==> config.mk <==
export PLATFORM = ihp-sg13g2
export DESIGN_NAME = vend_datapath_p
export DESIGN_NICKNAME = d
export VERILOG_FILES = /design/src/rtl/vend_datapath_p.sv
export SDC_FILE = /design/constraint.sdc
export NUM_CORES = 1
export LEC_CHECK = 0
export ABC_AREA = 1
export BUFFER_PORTS_ARGS = -buffer_cell sg13g2_buf_4
export CAP_MARGIN = 20
export CORE_MARGIN = 17
export CORE_UTILIZATION = 57
export DETAILED_ROUTE_END_ITERATION = 6
export PLACE_DENSITY_LB_ADDON = 0.08
export SLEW_MARGIN = 20
export SYNTH_ARGS = -nofsm -noshare
export SYNTH_HDL_FRONTEND = slang
export SYNTH_SLANG_ARGS = --single-unit
==> constraint.sdc <==
create_clock -name clk -period 2.4 [get_ports clk]
set_input_delay 0.48 -clock clk [delete_from_list [all_inputs] [get_ports clk]]
set_output_delay 0.48 -clock clk [all_outputs]
set_load 0.03 [all_outputs]
==> src/rtl/vend_datapath_p.sv <==
// Vending-machine data path: slot table (price/qty), credit accumulator with
// a ceiling, two-cycle select/commit vend, and change/refund/reject returns.
module vend_datapath_p #(
   parameter int N_ITEMS    = 32,
   parameter int SEL_W      = 5,
   parameter int MONEY_W    = 13,
   parameter int PRICE_W    = 10,
   parameter int QTY_W      = 5,
   parameter int MAX_CREDIT = 5000
) (
   input  logic               clk,
   input  logic               rst,
   input  logic               pay_valid,
   input  logic [MONEY_W-1:0] payment,
   input  logic               sel_valid,
   input  logic [SEL_W-1:0]   select,
   input  logic               cancel,
   input  logic               cfg_we,
   input  logic [SEL_W-1:0]   cfg_addr,
   input  logic [PRICE_W-1:0] cfg_price,
   input  logic [QTY_W-1:0]   cfg_qty,
   output logic [MONEY_W-1:0] credit,
   output logic [N_ITEMS-1:0] avail,
   output logic               busy,
   output logic               deposit,
   output logic [SEL_W-1:0]   drop,
   output logic               change_valid,
   output logic [MONEY_W-1:0] change,
   output logic               reject,
   output logic               err_sold_out,
   output logic               err_funds,
   output logic               cfg_ack
);

   typedef enum logic [1:0] {IDLE, COLLECT, VEND} state_t;

   state_t             state_q, state_d;
   logic [MONEY_W-1:0] credit_q, credit_d;
   logic [SEL_W-1:0]   sel_q, sel_d;
   logic [PRICE_W-1:0] price_q [N_ITEMS];
   logic [QTY_W-1:0]   qty_q   [N_ITEMS];
   logic [MONEY_W-1:0] change_q, change_d;
   logic [SEL_W-1:0]   drop_q, drop_d;
   logic               deposit_q, deposit_d, cv_q, cv_d, reject_q, reject_d;
   logic               sold_q, sold_d, funds_q, funds_d, ack_q, ack_d;

   logic [MONEY_W:0]   sum;
   logic               sel_ok, wr, dec;
   logic [SEL_W-1:0]   sel_idx;
   logic [PRICE_W-1:0] sel_price;
   logic [QTY_W-1:0]   sel_qty;

   // Latched slot lookup; out-of-range slots read slot 0 but are treated as sold out.
   assign sel_ok    = int'(sel_q) < N_ITEMS;
   assign sel_idx   = sel_ok ? sel_q : '0;
   assign sel_price = price_q[sel_idx];
   assign sel_qty   = qty_q[sel_idx];
   assign sum       = {1'b0, credit_q} + {1'b0, payment};

   // Next-state and pulse decode; cancel > select > payment in IDLE/COLLECT.
   always_comb begin
      state_d   = state_q;
      credit_d  = credit_q;
      sel_d     = sel_q;
      change_d  = change_q;
      drop_d    = drop_q;
      deposit_d = 1'b0;
      cv_d      = 1'b0;
      reject_d  = 1'b0;
      sold_d    = 1'b0;
      funds_d   = 1'b0;
      ack_d     = 1'b0;
      wr        = 1'b0;
      dec       = 1'b0;
      case (state_q)
         IDLE, COLLECT: begin
            wr    = cfg_we && (state_q == IDLE) && (int'(cfg_addr) < N_ITEMS);
            ack_d = wr;
            if (cancel) begin
               reject_d = pay_valid;
               if (state_q == COLLECT) begin
                  change_d = credit_q;
                  cv_d     = 1'b1;
                  credit_d = '0;
                  state_d  = IDLE;
               end
            end else if (sel_valid) begin
               reject_d = pay_valid;
               if (state_q == COLLECT) begin
                  sel_d   = select;
                  state_d = VEND;
               end
            end else if (pay_valid && (payment != '0)) begin
               if (sum <= (MONEY_W+1)'(MAX_CREDIT)) begin
                  credit_d = sum[MONEY_W-1:0];
                  state_d  = COLLECT;
               end else begin
                  reject_d = 1'b1;
               end
            end
         end
         VEND: begin
            reject_d = pay_valid;
            if (!sel_ok || (sel_qty == '0)) begin
               sold_d  = 1'b1;
               state_d = COLLECT;
            end else if (credit_q < MONEY_W'(sel_price)) begin
               funds_d = 1'b1;
               state_d = COLLECT;
            end else begin
               deposit_d = 1'b1;
               drop_d    = sel_q;
               dec       = 1'b1;
               change_d  = credit_q - MONEY_W'(sel_price);
               cv_d      = 1'b1;
               credit_d  = '0;
               state_d   = IDLE;
            end
         end
         default: state_d = IDLE;
      endcase
   end

   // Control, credit and output registers.
   always_ff @(posedge clk) begin
      if (rst) begin
         state_q   <= IDLE;
         credit_q  <= '0;
         sel_q     <= '0;
         change_q  <= '0;
         drop_q    <= '0;
         deposit_q <= 1'b0;
         cv_q      <= 1'b0;
         reject_q  <= 1'b0;
         sold_q    <= 1'b0;
         funds_q   <= 1'b0;
         ack_q     <= 1'b0;
      end else begin
         state_q   <= state_d;
         credit_q  <= credit_d;
         sel_q     <= sel_d;
         change_q  <= change_d;
         drop_q    <= drop_d;
         deposit_q <= deposit_d;
         cv_q      <= cv_d;
         reject_q  <= reject_d;
         sold_q    <= sold_d;
         funds_q   <= funds_d;
         ack_q     <= ack_d;
      end
   end

   // Slot table: restock writes (IDLE only) and vend decrements never coincide.
   always_ff @(posedge clk) begin
      for (int i = 0; i < N_ITEMS; i++) begin
         if (rst) begin
            price_q[i] <= '0;
            qty_q[i]   <= '0;
         end else if (wr && (int'(cfg_addr) == i)) begin
            price_q[i] <= cfg_price;
            qty_q[i]   <= cfg_qty;
         end else if (dec && (int'(sel_q) == i)) begin
            qty_q[i]   <= qty_q[i] - QTY_W'(1);
         end
      end
   end

   // Per-slot availability from registered credit and table.
   for (genvar g = 0; g < N_ITEMS; g++) begin : g_avail
      assign avail[g] = (qty_q[g] != '0) && (credit_q >= MONEY_W'(price_q[g]));
   end

   assign credit       = credit_q;
   assign busy         = (state_q == VEND);
   assign deposit      = deposit_q;
   assign drop         = drop_q;
   assign change_valid = cv_q;
   assign change       = change_q;
   assign reject       = reject_q;
   assign err_sold_out = sold_q;
   assign err_funds    = funds_q;
   assign cfg_ack      = ack_q;

endmodule

Yosys cells after proc, flatten, opt, wreduce, memory -nomap -nowiden
Memories as Yosys holds them, arrays and structs flattened. A register that Yosys moved wholly into a read port is not among the register bits.
Index checks and enable logic that the tools add are counted.

operators by class
  add/subtract/negate cells = 34
  $lt $le $gt $ge = 34
  equality and inequality tests = 75
  multiplexer cells = 362
  bitwise gates (word level) = 100
  reductions and logical operators = 144

operator list
  kind                                                                     count
  13-bit by 10-bit greater-or-equal comparator with 1-bit output           32
  5-bit 2-to-1 mux                                                         68
  10-bit 2-to-1 mux                                                        32
  1-bit 2-to-1 mux                                                         240
  5-bit equality test, second input constant                               32
  5-bit nonzero test                                                       32
  5-bit by 1-bit subtractor with 5-bit output, second input constant       32
  13-bit 2-to-1 mux                                                        11
  1-bit logical AND                                                        98
  1-bit OR                                                                 96
  5-bit by 4-bit equality test with 1-bit output, second input constant    16
  13-bit one-hot mux with 2 select lines                                   2
  5-bit by 3-bit equality test with 1-bit output, second input constant    8
  5-bit by 2-bit equality test with 1-bit output, second input constant    4
  5-bit zero test                                                          3
  3-bit inequality test, second input constant                             5
  13-bit by 13-bit adder with 14-bit output                                1
  14-bit by 13-bit <= comparator with 1-bit output, second input constant  1
  13-bit by 10-bit < comparator with 1-bit output                          1
  13-bit nonzero test                                                      1
  13-bit by 10-bit subtractor with 13-bit output                           1
  2-bit 2-to-1 mux                                                         6
  5-bit by 1-bit equality test with 1-bit output, second input constant    2
  2-bit inequality test, second input constant                             4
  14 further kinds                                                         21

word-level totals
  bits in registers = 44
  bits in writable memories = 480
  memories kept = 2

memory list
  name     depth  width  read ports  clocked after memory_dff  write ports  RTL line  text
  price_q  32     10     33          1                         32           40        logic [PRICE_W-1:0] price_q [N_ITEMS];
  qty_q    32     5      33          1                         32           41        logic [QTY_W-1:0] qty_q [N_ITEMS];

Longest topological paths before layout
Gate-level depths: netlist (run 1).

  depth after elaboration = 10
  mapped depth = 29
  depth with buffers taken out = 26

Worst setup path after synthesis (run 1)
No wires, ideal clock.

  kind = input to register
  start = input payment[1]
  end = register credit_q[12], in the netlist credit[12]
  library setup time = 0.119 ns
  arrival time = 2.164 ns
  data required time = 2.281 ns
  slack = 0.118 ns
  stages on the path = 25
  buffers on the path = 1
  cells stage by stage = xor2_1 -> nand2b_1 -> o21ai_1 -> nand2_1 -> o21ai_1 -> nand2_1 -> nand2_1 -> nand2_2 -> nand3_1 -> nand3_1 -> nand2b_2 -> nand3_1 -> nand3_1 -> nand3_1 -> nand2b_1 -> nand2_1 -> xnor2_1 -> nand2_2 -> nand3_1 -> nand2_2 -> nand2_2 -> inv_4 -> buf_16 -> nor2_2 -> nor2_2

between the ends
  cells in the longest elaborated chain, start to end = 6
  elaborated cells on any way between the ends = 12
  those cells by class = add/sub (1); order compare (1); eq/ne (2); mux (5); reduce/logical (3)

ends and longest elaborated chain
  element                                                                            RTL line  text
  start: declaration                                                                 14        input logic [MONEY_W-1:0] payment,
  branches (longest 6 deep; another with 13-bit by 13-bit adder with 14-bit output)  -
  end signal: assignment                                                             140       credit_q <= credit_d;
  end: declaration                                                                   38        logic [MONEY_W-1:0] credit_q, credit_d;

Parallel ways; which one is timed is not known. The select of a mux whose other input is x is not followed.
A chain may end at the register's enable or synchronous reset.

==> results of run 1 <==
==> how the worst max path moves through the flow <==
stage / depth (start not counted) / to / slack, ns / startpoint
2_1_floorplan: 25 / credit[12] / 0.12 / payment[1]
3_3_place_gp: 18 / qty_q[2][3] / -0.34 / flip-flop
3_5_place_dp: 26 / qty_q[6][3] / -0.55 / flip-flop
4_1_cts: 28 / qty_q[6][3] / -0.32 / flip-flop
5_1_grt: 27 / qty_q[6][3] / -0.64 / flip-flop
6_report: 32 / change[1] / -0.48 / flip-flop
==> cells in the mapped netlist (all sizes together) (4+ instances only) <==
master,n
nor3,31
nor4,5
dfrbpq,529
buf,340
inv,550
a221oi,25
and2,6
a21oi,529
nand2,836
xor2,10
a21o,4
nor2,305
nor2b,21
nand2b,43
nand3,240
xnor2,13
nand3b,11
nand4,6
o21ai,800
a22oi,194
==> worst min-delay path, cell delays in order (launching register included) <==
cell	delay, ns
dfrbpq_1	0.17
nand2_1	0.04
o21ai_1	0.04
==> area by class of cell <==
type | instances | area share [%]
Clock buffer | 98 | 5.84
Clock inverter | 1 | 0.00715
Inverter | 550 | 4.04
Multi-Input combinational cell | 3081 | 36.8
Sequential cell | 529 | 34.1
Tie cell | 529 | 5.04
Timing Repair Buffer | 894 | 14.2
==> metal layers <==
layer	part of all wire, %	vias to the layer above	track usage [%]
Metal5	0.58	-	0.278
Metal4	7.8	63	0.809
Metal3	44	1915	25.5
Metal2	48	16300	38.8
Metal1	-	17200	-
==> kinds of logic after synthesis <==
| family | after synthesis |
|---|---|
| AO/OA/AOI/OAI | 1552 |
| flip-flops | 529 |
| XOR/XNOR | 23 |
| other | 1 |
| AND/OR/NAND/NOR | 1506 |
| buffers and inverters | 890 |
==> stage by stage <==
| step | worst slack (ns) | hold slack (ns) |
|---|---|---|
| floorplan | 0.118 | 0.268 |
| global placement | -0.337 | 0.279 |
| detailed placement | -0.554 | 0.282 |
| CTS | -0.325 | 0.258 |
| global route | -0.643 | 0.247 |
| finish | -0.481 | 0.288 |
==> what timing repair did <==
item,4_1_cts,5_1_grt
pin swaps,107,178
resized for setup,306,222
setup endpoints to repair,226,228
setup buffers,109,43
gates cloned,0,0
==> state kept, by name, summed over array words and instances (netlist names), named ones only <==
name          count
price_q         320
qty_q           160
change           13
credit           13
drop              5
sel_q             5
state_q           2
cfg_ack           1
change_valid      1
deposit           1
err_funds         1
err_sold_out      1
reject            1
==> layout by cell type, fill, tap and decap left out, types with 153 or more instances in the layout <==
master    netlist  layout
a22oi_1       194     194
nor2_1        284     252
dfrbpq_1      529     520
tiehi           1     529
buf_1         209     496
a21oi_1       527     363
nand3_1       240     240
o21ai_1       800     800
a21oi_2         2     166
inv_1         543     541
nand2_1       812     746
buf_4          41     153
==> power by group <==
part	switching, mW	internal (mW)
registers	0.0587	12.1
clock network	2.93	5.92
logic	1.24	0.841
==> impl_metrics.toml, run 1 <==
[final_layout]
instances_no_fill = 5682
antenna_cells = 0
drive_above_1_share_pct = 14.6
multi_input_area_um2 = 28000
final_area_um2 = 76100
syn_to_final_growth_pct = 27.8
fin_nets = 5713
final_util_pct = 73.4
nFillCells = 4915
seq_area_um2 = 25900

[min_path]
min-delay-start = "price_q[13][3]"
hold_depth = 2
hold_end = "price_q[13][3]"
hold_class = "reg2reg"

[routing]
drt_pass1_iterations = 5
drt_iter0_markers = 2781
route.metal4.wl_mm = 12.7
wl_per_cell_um = 28.7
wl_metal3_mm = 71.5
final_antenna_net_count = 0
routed_wl_mm = 163
drc_errors = 0
metal2_length_mm = 78.0
vias = 35500
via_per_inst = 6.25

[clock_network]
htreeDepth = 4
path_clk_slew_ns = 0.03
numCtsBuffers = 84
cts_hold_buf = 0
cts_root_buf = "buf_16"
cts_tree = "built"
clock_sink_count = 529
clock_latency_ns = 0.35
cts_buffer_depth = 3

[floorplan]
core_um2 = 104000
pin_count = 114
rows = 85
design.die.area_um2 = 128000
initial_core_util_pct = 57.4
n_tap_cell = 0
dieWidth_um = 357
chipHeight_um = 357

[timing]
worst_slack_ns = -0.481
rsz0062_at_grt = "yes"
fmax_ghz = 0.347
drv_fanout = 1
worst_slew_pin_slew_ns = 0.462
max_slew_margin_pct = 81.6
finalCriticalPeriod_ns = 2.88
fin_crit_sh_pct = 120
slew_violations = 0
setup_viol = 210
clock_skew_ns = 0.0158
hold_viol = 0
tns_ns = -75.15

[global_routing]
grt_pass1_wl_mm = 239
antenna_found_initial = 1
grt_max_degree = 17
grt_util_all_layers_pct = 16.0
overflow = 0
grt_pass1_vias = 33000

[yosys]
synthMuxAreaShare_pct = 0
synth.top_cell.area_share_pct = 43.5
synthCells = 4501
yosysTopAreaCell = "dfrbpq_1"
yosys.area_share.simple_pct = 19.9
synthXorXnorAreaFrac_pct = 0.560
synth_comb_area_leader = "compound AO/OA/AOI/OAI gates"
ys_warn_count = 1
synth-compound-area-share_pct = 24.5
ys_seq_area_share_pct = 43.5
syn_area_per_cell_um2 = 13.2
yosys_most_used_dff = "dfrbpq_1"
synthTopCellsByArea = "dfrbpq_1, o21ai_1, nand2_1"
syn-cell-area_um2 = 59600
ys_ff_latch = 529
synth_cell_types = 35

[pwr]
peakVddDrop_v = 0.0256
cellPowerDensity_nw_per_um2 = 303
leakage_nw = 2230
power.total_mw = 23.1

[critical_path]
critical-path-max-stage-delay_ns = 0.20
r2r_cells = 32
endpoint_kind = "flip-flop"
cp_max_fo = 7
cp_top_family = "buffers and inverters"
slowest_stage = "dfrbpq_2"
cp.buffers_inverters = 20
required_ns = 2.63
cp-start-kind = "flip-flop"
path_class = "reg2reg"
arrival_ns = 3.11
crit_top_cell = "buf_1"
reg2reg_to = "change[1]"
rrSetupSlack_ns = -0.48

[placement]
dp_hpwl_mm = 126
placement.io_buffers = 113
place_inst = 5468
routabilityCongestion = 0.532
placed_area_um2 = 67400

[run_status]
violations = "max-fanout violations, negative setup slack"
outcome = "complete, but fails checks"

[run]
drv_cap = 0
Power figures use the tool's default switching activity.
==> run 2, diff against run 1 <==
Settings changed: CORE_UTILIZATION 57 to 65.
Clock period 2.4 ns to 3.7 ns, I/O delays scaled along.
==> run 2 against run 1 <==
  * The run ends with max-fanout violations unresolved
  * Hold slack better by 0.0049 ns
  * Non-clock buffer count down 382
  * Combinational power down 53%
  * Wire length down 5.8%
  * Critical endpoint is now qty_q[3][3]
  * Critical path depth shrank 10
  * Final cell count fell by 6.7%
  * Total power decreased by 37%
  * Cell area down 9.7%
  * Maximum frequency shrank 17%
  * Sequential power decreased by 35%
  * Highest routed layer unchanged
  * Die area down 11%
==> impl_metrics.toml, run 2 (synthesis results as in run 1) <==
[final_layout]
seq_area_um2 = 25900
largestRegisters = "price_q: 320 flops, qty_q: 160 flops"
final_area_um2 = 68700
most-common-layout-cells = "nand2_1, o21ai_1, inv_1"
instances_no_fill = 5300
multi_input_area_um2 = 26800
drive_above_1_share_pct = 5.79
fin_nets = 5331
largest_reg_flops = 320
final_util_pct = 76.1
largest_register = "price_q"
final_common_cell = "nand2_1"
antenna_cells = 0
nFillCells = 4236
syn_to_final_growth_pct = 15.3

[placement]
place_inst = 5197
placement.io_buffers = 113
dp_hpwl_mm = 121
placed_area_um2 = 64200
routabilityCongestion = 0.570

[timing]
rsz0062_at_grt = "no"
setup_viol = 0
finalCriticalPeriod_ns = 3.46
fmax_ghz = 0.289
tns_ns = 0
drv_fanout = 1
clock_skew_ns = 0.0111
worst_slew_pin_slew_ns = 0.553
hold_viol = 0
max_slew_margin_pct = 77.9
fin_crit_sh_pct = 93.4
slew_violations = 0

[floorplan]
chipHeight_um = 337
dieWidth_um = 337
initial_core_util_pct = 66.0
core_um2 = 90300
n_tap_cell = 0
pin_count = 114
rows = 79
design.die.area_um2 = 113000

[critical_path]
cp.buffers_inverters = 6
crit_top_cell = "nand3_1"
required_ns = 3.91
cp_top_family = "simple AND/OR/NAND/NOR gates"
path_class = "reg2reg"
arrival_ns = 3.67
critical-path-max-stage-delay_ns = 0.31
cp-start-kind = "flip-flop"
slowest_stage = "dfrbpq_1"
endpoint_kind = "flip-flop"
cp_max_fo = 8
crit_chain = "buf_2, buf_2, buf_1, buf_1, a21oi_1, o21ai_1, nand3_1, nand3_1, nand3_1, o21ai_1, nand2_1, and2_1, nand2_2, nand3_1, nand2_2, nand3_1, nand2_2, buf_2, buf_1, nand3_1, nand2_1, o21ai_1"

[global_routing]
grt_pass1_vias = 31500
grt_util_all_layers_pct = 17.2
grt_max_degree = 17
grt_pass1_wl_mm = 228
overflow = 0
antenna_found_initial = 1

[clock_network]
htreeDepth = 4
cts_tree = "built"
clock_latency_ns = 0.34
cts_buffer_depth = 3
numCtsBuffers = 84
cts_root_buf = "buf_16"
clock_sink_count = 529
path_clk_slew_ns = 0.02

[run]
drv_cap = 0

[run_status]
violations = "max-fanout violations"
outcome = "complete, but fails checks"

[pwr]
cellPowerDensity_nw_per_um2 = 211
peakVddDrop_v = 0.00712
leakage_nw = 1710

[min_path]
min-delay-start = "price_q[31][9]"
hold_class = "reg2reg"

[routing]
drt_pass1_iterations = 5
via_per_inst = 6.48
vias = 34400
metal2_length_mm = 71.1
routed_wl_mm = 154
final_antenna_net_count = 0
wl_metal3_mm = 65.7
route.metal4.wl_mm = 15.7
highest_layer = "Metal5"
wl_per_cell_um = 29.0
drc_errors = 0
drt_iter0_markers = 3383
-- run 2: final cells by class --
| class | instances | area share [%] |
|---|---|---|
| Clock buffer | 98 | 6.47 |
| Sequential cell | 529 | 37.7 |
| Tie cell | 529 | 5.59 |
| Inverter | 550 | 4.40 |
| Clock inverter | 1 | 0.00792 |
| Multi-Input combinational cell | 3081 | 39.0 |
| Timing Repair Buffer | 512 | 6.88 |
-- run 2: power breakdown --
part	switching (mW)	total [mW]	internal (mW)
sequential	0.0388	7.86	7.82
clock	1.87	5.71	3.84
combinational	0.708	0.968	0.259
-- run 2: layer usage --
layer   track usage (%)  vias to the layer above
Metal5            0.377                        -
Metal4             1.36                       68
Metal3             26.5                     2161
Metal2             42.2                    15700
Metal1                -                    16400
-- run 2: worst reg2reg max path: cells and delay by family, from the launching register on --
family | cells | stage delay [ns]
DFF | 1 | 0.31
AOI/OAI and AO/OA | 4 | 0.38
buffers and inverters | 6 | 1.07
and+or+nand+nor | 12 | 1.59
-- run 2: what timing repair did --
action / in CTS / in global routing
setup buffers: 0 / 4
resized for setup: 0 / 2
endpoints found under the hold margin: 0 / 0
hold buffers: 0 / 0
endpoints found under the setup margin: 0 / 97
-- run 2: metrics by stage --
stage,worst slack [ns],hold slack [ns],power (mW)
detailed placement,0.0975,0.284,8.84
finish,0.243,0.292,14.5
floorplan,1.16,0.268,8.53
global route,0.00990,0.303,14.8
global placement,0.175,0.277,8.83
CTS,0.0875,0.291,14.5
-- run 2: worst paths after layout --
kind | endpoint | slack (ns) | depth (start not counted)
worst max-delay path | qty_q[3][3] | 0.24 | 22
worst min-delay path | price_q[31][9] | 0.29 | 2
worst max register to register | qty_q[3][3] | 0.24 | 22
worst min register to register | price_q[31][9] | 0.29 | 2
==> run 3, diff against run 2 <==
Settings changed: CORE_MARGIN 17 to 18.
==> run 3 against run 2 <==
  * The flow still finishes with violations (max-fanout violations)
  * Critical endpoint unchanged
  * Clock skew shrank 0.0015 ns
  * Global-route usage down 0.37 points
  * Count of clock-buffer cells in the layout unchanged
  * Combinational power is 1% lower
  * Register-to-register slack gained 0.04 ns
  * Sequential share of layout area grew 0.11 points
  * Non-clock buffer count shrank 8
  * Cell area decreased by 0.27%
  * Critical path type unchanged
  * Largest power group unchanged
  * Utilization down 0.21 points
  * Critical path depth is 4 higher
==> impl_metrics.toml, run 3 (synthesis results as in run 1) <==
[global_routing]
grt_util_all_layers_pct = 16.8
grt_pass1_wl_mm = 228
grt_pass1_vias = 31300
antenna_found_initial = 0
overflow = 0
grt_max_degree = 17

[clock_network]
cts_buffer_depth = 3
clock_latency_ns = 0.34
clock_sink_count = 529
cts_tree = "built"
numCtsBuffers = 84
cts_hold_buf = 0
htreeDepth = 4
path_clk_slew_ns = 0.03
cts_root_buf = "buf_16"

[final_layout]
final_area_um2 = 68500
final_util_pct = 75.9
most-common-layout-cells = "nand2_1, o21ai_1, inv_1"
largest_reg_flops = 320
syn_to_final_growth_pct = 15.0
antenna_cells = 0
largest_register = "price_q"
largestRegisters = "price_q: 320 flops, qty_q: 160 flops"
final_common_cell = "nand2_1"
drive_above_1_share_pct = 5.40
fin_nets = 5323
instances_no_fill = 5292

[critical_path]
arrival_ns = 3.63
cp.buffers_inverters = 6
path_class = "reg2reg"
rrSetupSlack_ns = 0.28
endpoint_kind = "flip-flop"
cp_top_family = "simple AND/OR/NAND/NOR gates"
critical-path-max-stage-delay_ns = 0.28
crit_top_cell = "nand2_2"
cp_max_fo = 8
required_ns = 3.91
reg2reg_to = "qty_q[3][3]"
slowest_stage = "dfrbpq_2"
r2r_cells = 26
cp-start-kind = "flip-flop"

[floorplan]
pin_count = 114
rows = 79
initial_core_util_pct = 66.0
chipHeight_um = 339
core_um2 = 90300
dieWidth_um = 339
n_tap_cell = 0
design.die.area_um2 = 115000

[timing]
rsz0062_at_grt = "no"
clock_skew_ns = 0.00961
hold_viol = 0
setup_viol = 0
max_slew_margin_pct = 69.8
fin_crit_sh_pct = 92.3
finalCriticalPeriod_ns = 3.42
drv_fanout = 1
holdWs_ns = 0.291
tns_ns = 0
worst_slew_pin_slew_ns = 0.758
slew_violations = 0
fmax_ghz = 0.293

[routing]
metal2_length_mm = 70.2
wl_per_cell_um = 28.7
route.metal4.wl_mm = 14.8
via_per_inst = 6.41
final_antenna_net_count = 0
wl_metal3_mm = 65.7
routed_wl_mm = 152
drt_pass1_iterations = 7
vias = 33900
drc_errors = 0
drt_iter0_markers = 2937

[run_status]
violations = "max-fanout violations"
outcome = "complete, but fails checks"

[pwr]
cellPowerDensity_nw_per_um2 = 212
leakage_nw = 1710
peakVddDrop_v = 0.00639

[placement]
place_inst = 5191
routabilityCongestion = 0.552
dp_hpwl_mm = 121
placed_area_um2 = 64100
placement.io_buffers = 113

[min_path]
hold_depth = 2
hold_class = "reg2reg"
hold_end = "price_q[7][5]"
min-delay-start = "price_q[7][5]"

[run]
drv_cap = 0
==> run 3: changes by cell type in the layout (fill, tap and decap cells not counted) <==
cell,delta
buf_1,+12
nor2_1,+2
dfrbpq_1,-1
buf_2,-12
buf_4,-3
buf_8,-5
nor2_2,-2
dfrbpq_2,+1
==> run 3: final cells by class <==
type | count | area [um^2]
multi-input cells | 3081 | 26800
fillers | 4288 | 21800
clock inverters | 1 | 5.44
repair buffers | 504 | 4550
flip-flops and latches | 529 | 25900
inverters | 550 | 3020
tie cells | 529 | 3840
clock buffers | 98 | 4450
==> run 3: where the power goes <==
group / internal [mW] / switching (mW) / total [mW]
clock network: 3.84 / 1.87 / 5.71
registers: 7.82 / 0.0400 / 7.86
logic: 0.256 / 0.701 / 0.957
total: 11.9 / 2.61 / 14.5
==> run 3: routing by layer <==
metal / share of wire (%) / GRT usage, % / vias up
Metal1: - / - / 16400
Metal5: 0.86 / 0.376 / -
Metal2: 46 / 41.3 / 15500
Metal4: 9.7 / 1.15 / 65
Metal3: 43 / 26.1 / 1973
==> run 3: repair_timing <==
action                                  CTS  global route
setup buffers                             0             2
gates resized for setup                   0             1
endpoints found under the setup margin    0            21
==> run 3: tightest hold or removal path: cells and delay by family, from the launching register on <==
kind | cells | cell delay [ns]
AO/OA/AOI/OAI | 1 | 0.04
flip-flops | 1 | 0.17
AND/OR/NAND/NOR | 1 | 0.04
==> run 3: per-stage QoR <==
stage	worst slack, ns	power [mW]
2_1_floorplan	1.16	8.53
3_3_place_gp	0.327	8.82
3_5_place_dp	0.262	8.84
4_1_cts	0.262	14.5
5_1_grt	0.0558	14.8
6_report	0.283	14.5
==> run 3: worst max-delay path by stage <==
stage	slack, ns	start	to	depth (start not counted)
after detailed placement	0.26	flip-flop	qty_q[2][0]	26
after global placement	0.33	flip-flop	qty_q[3][2]	26
after floorplan	1.16	payment[1]	credit[12]	25
after global routing	0.06	flip-flop	change[3]	27
final	0.28	flip-flop	qty_q[3][3]	26
after CTS	0.26	flip-flop	qty_q[2][0]	26
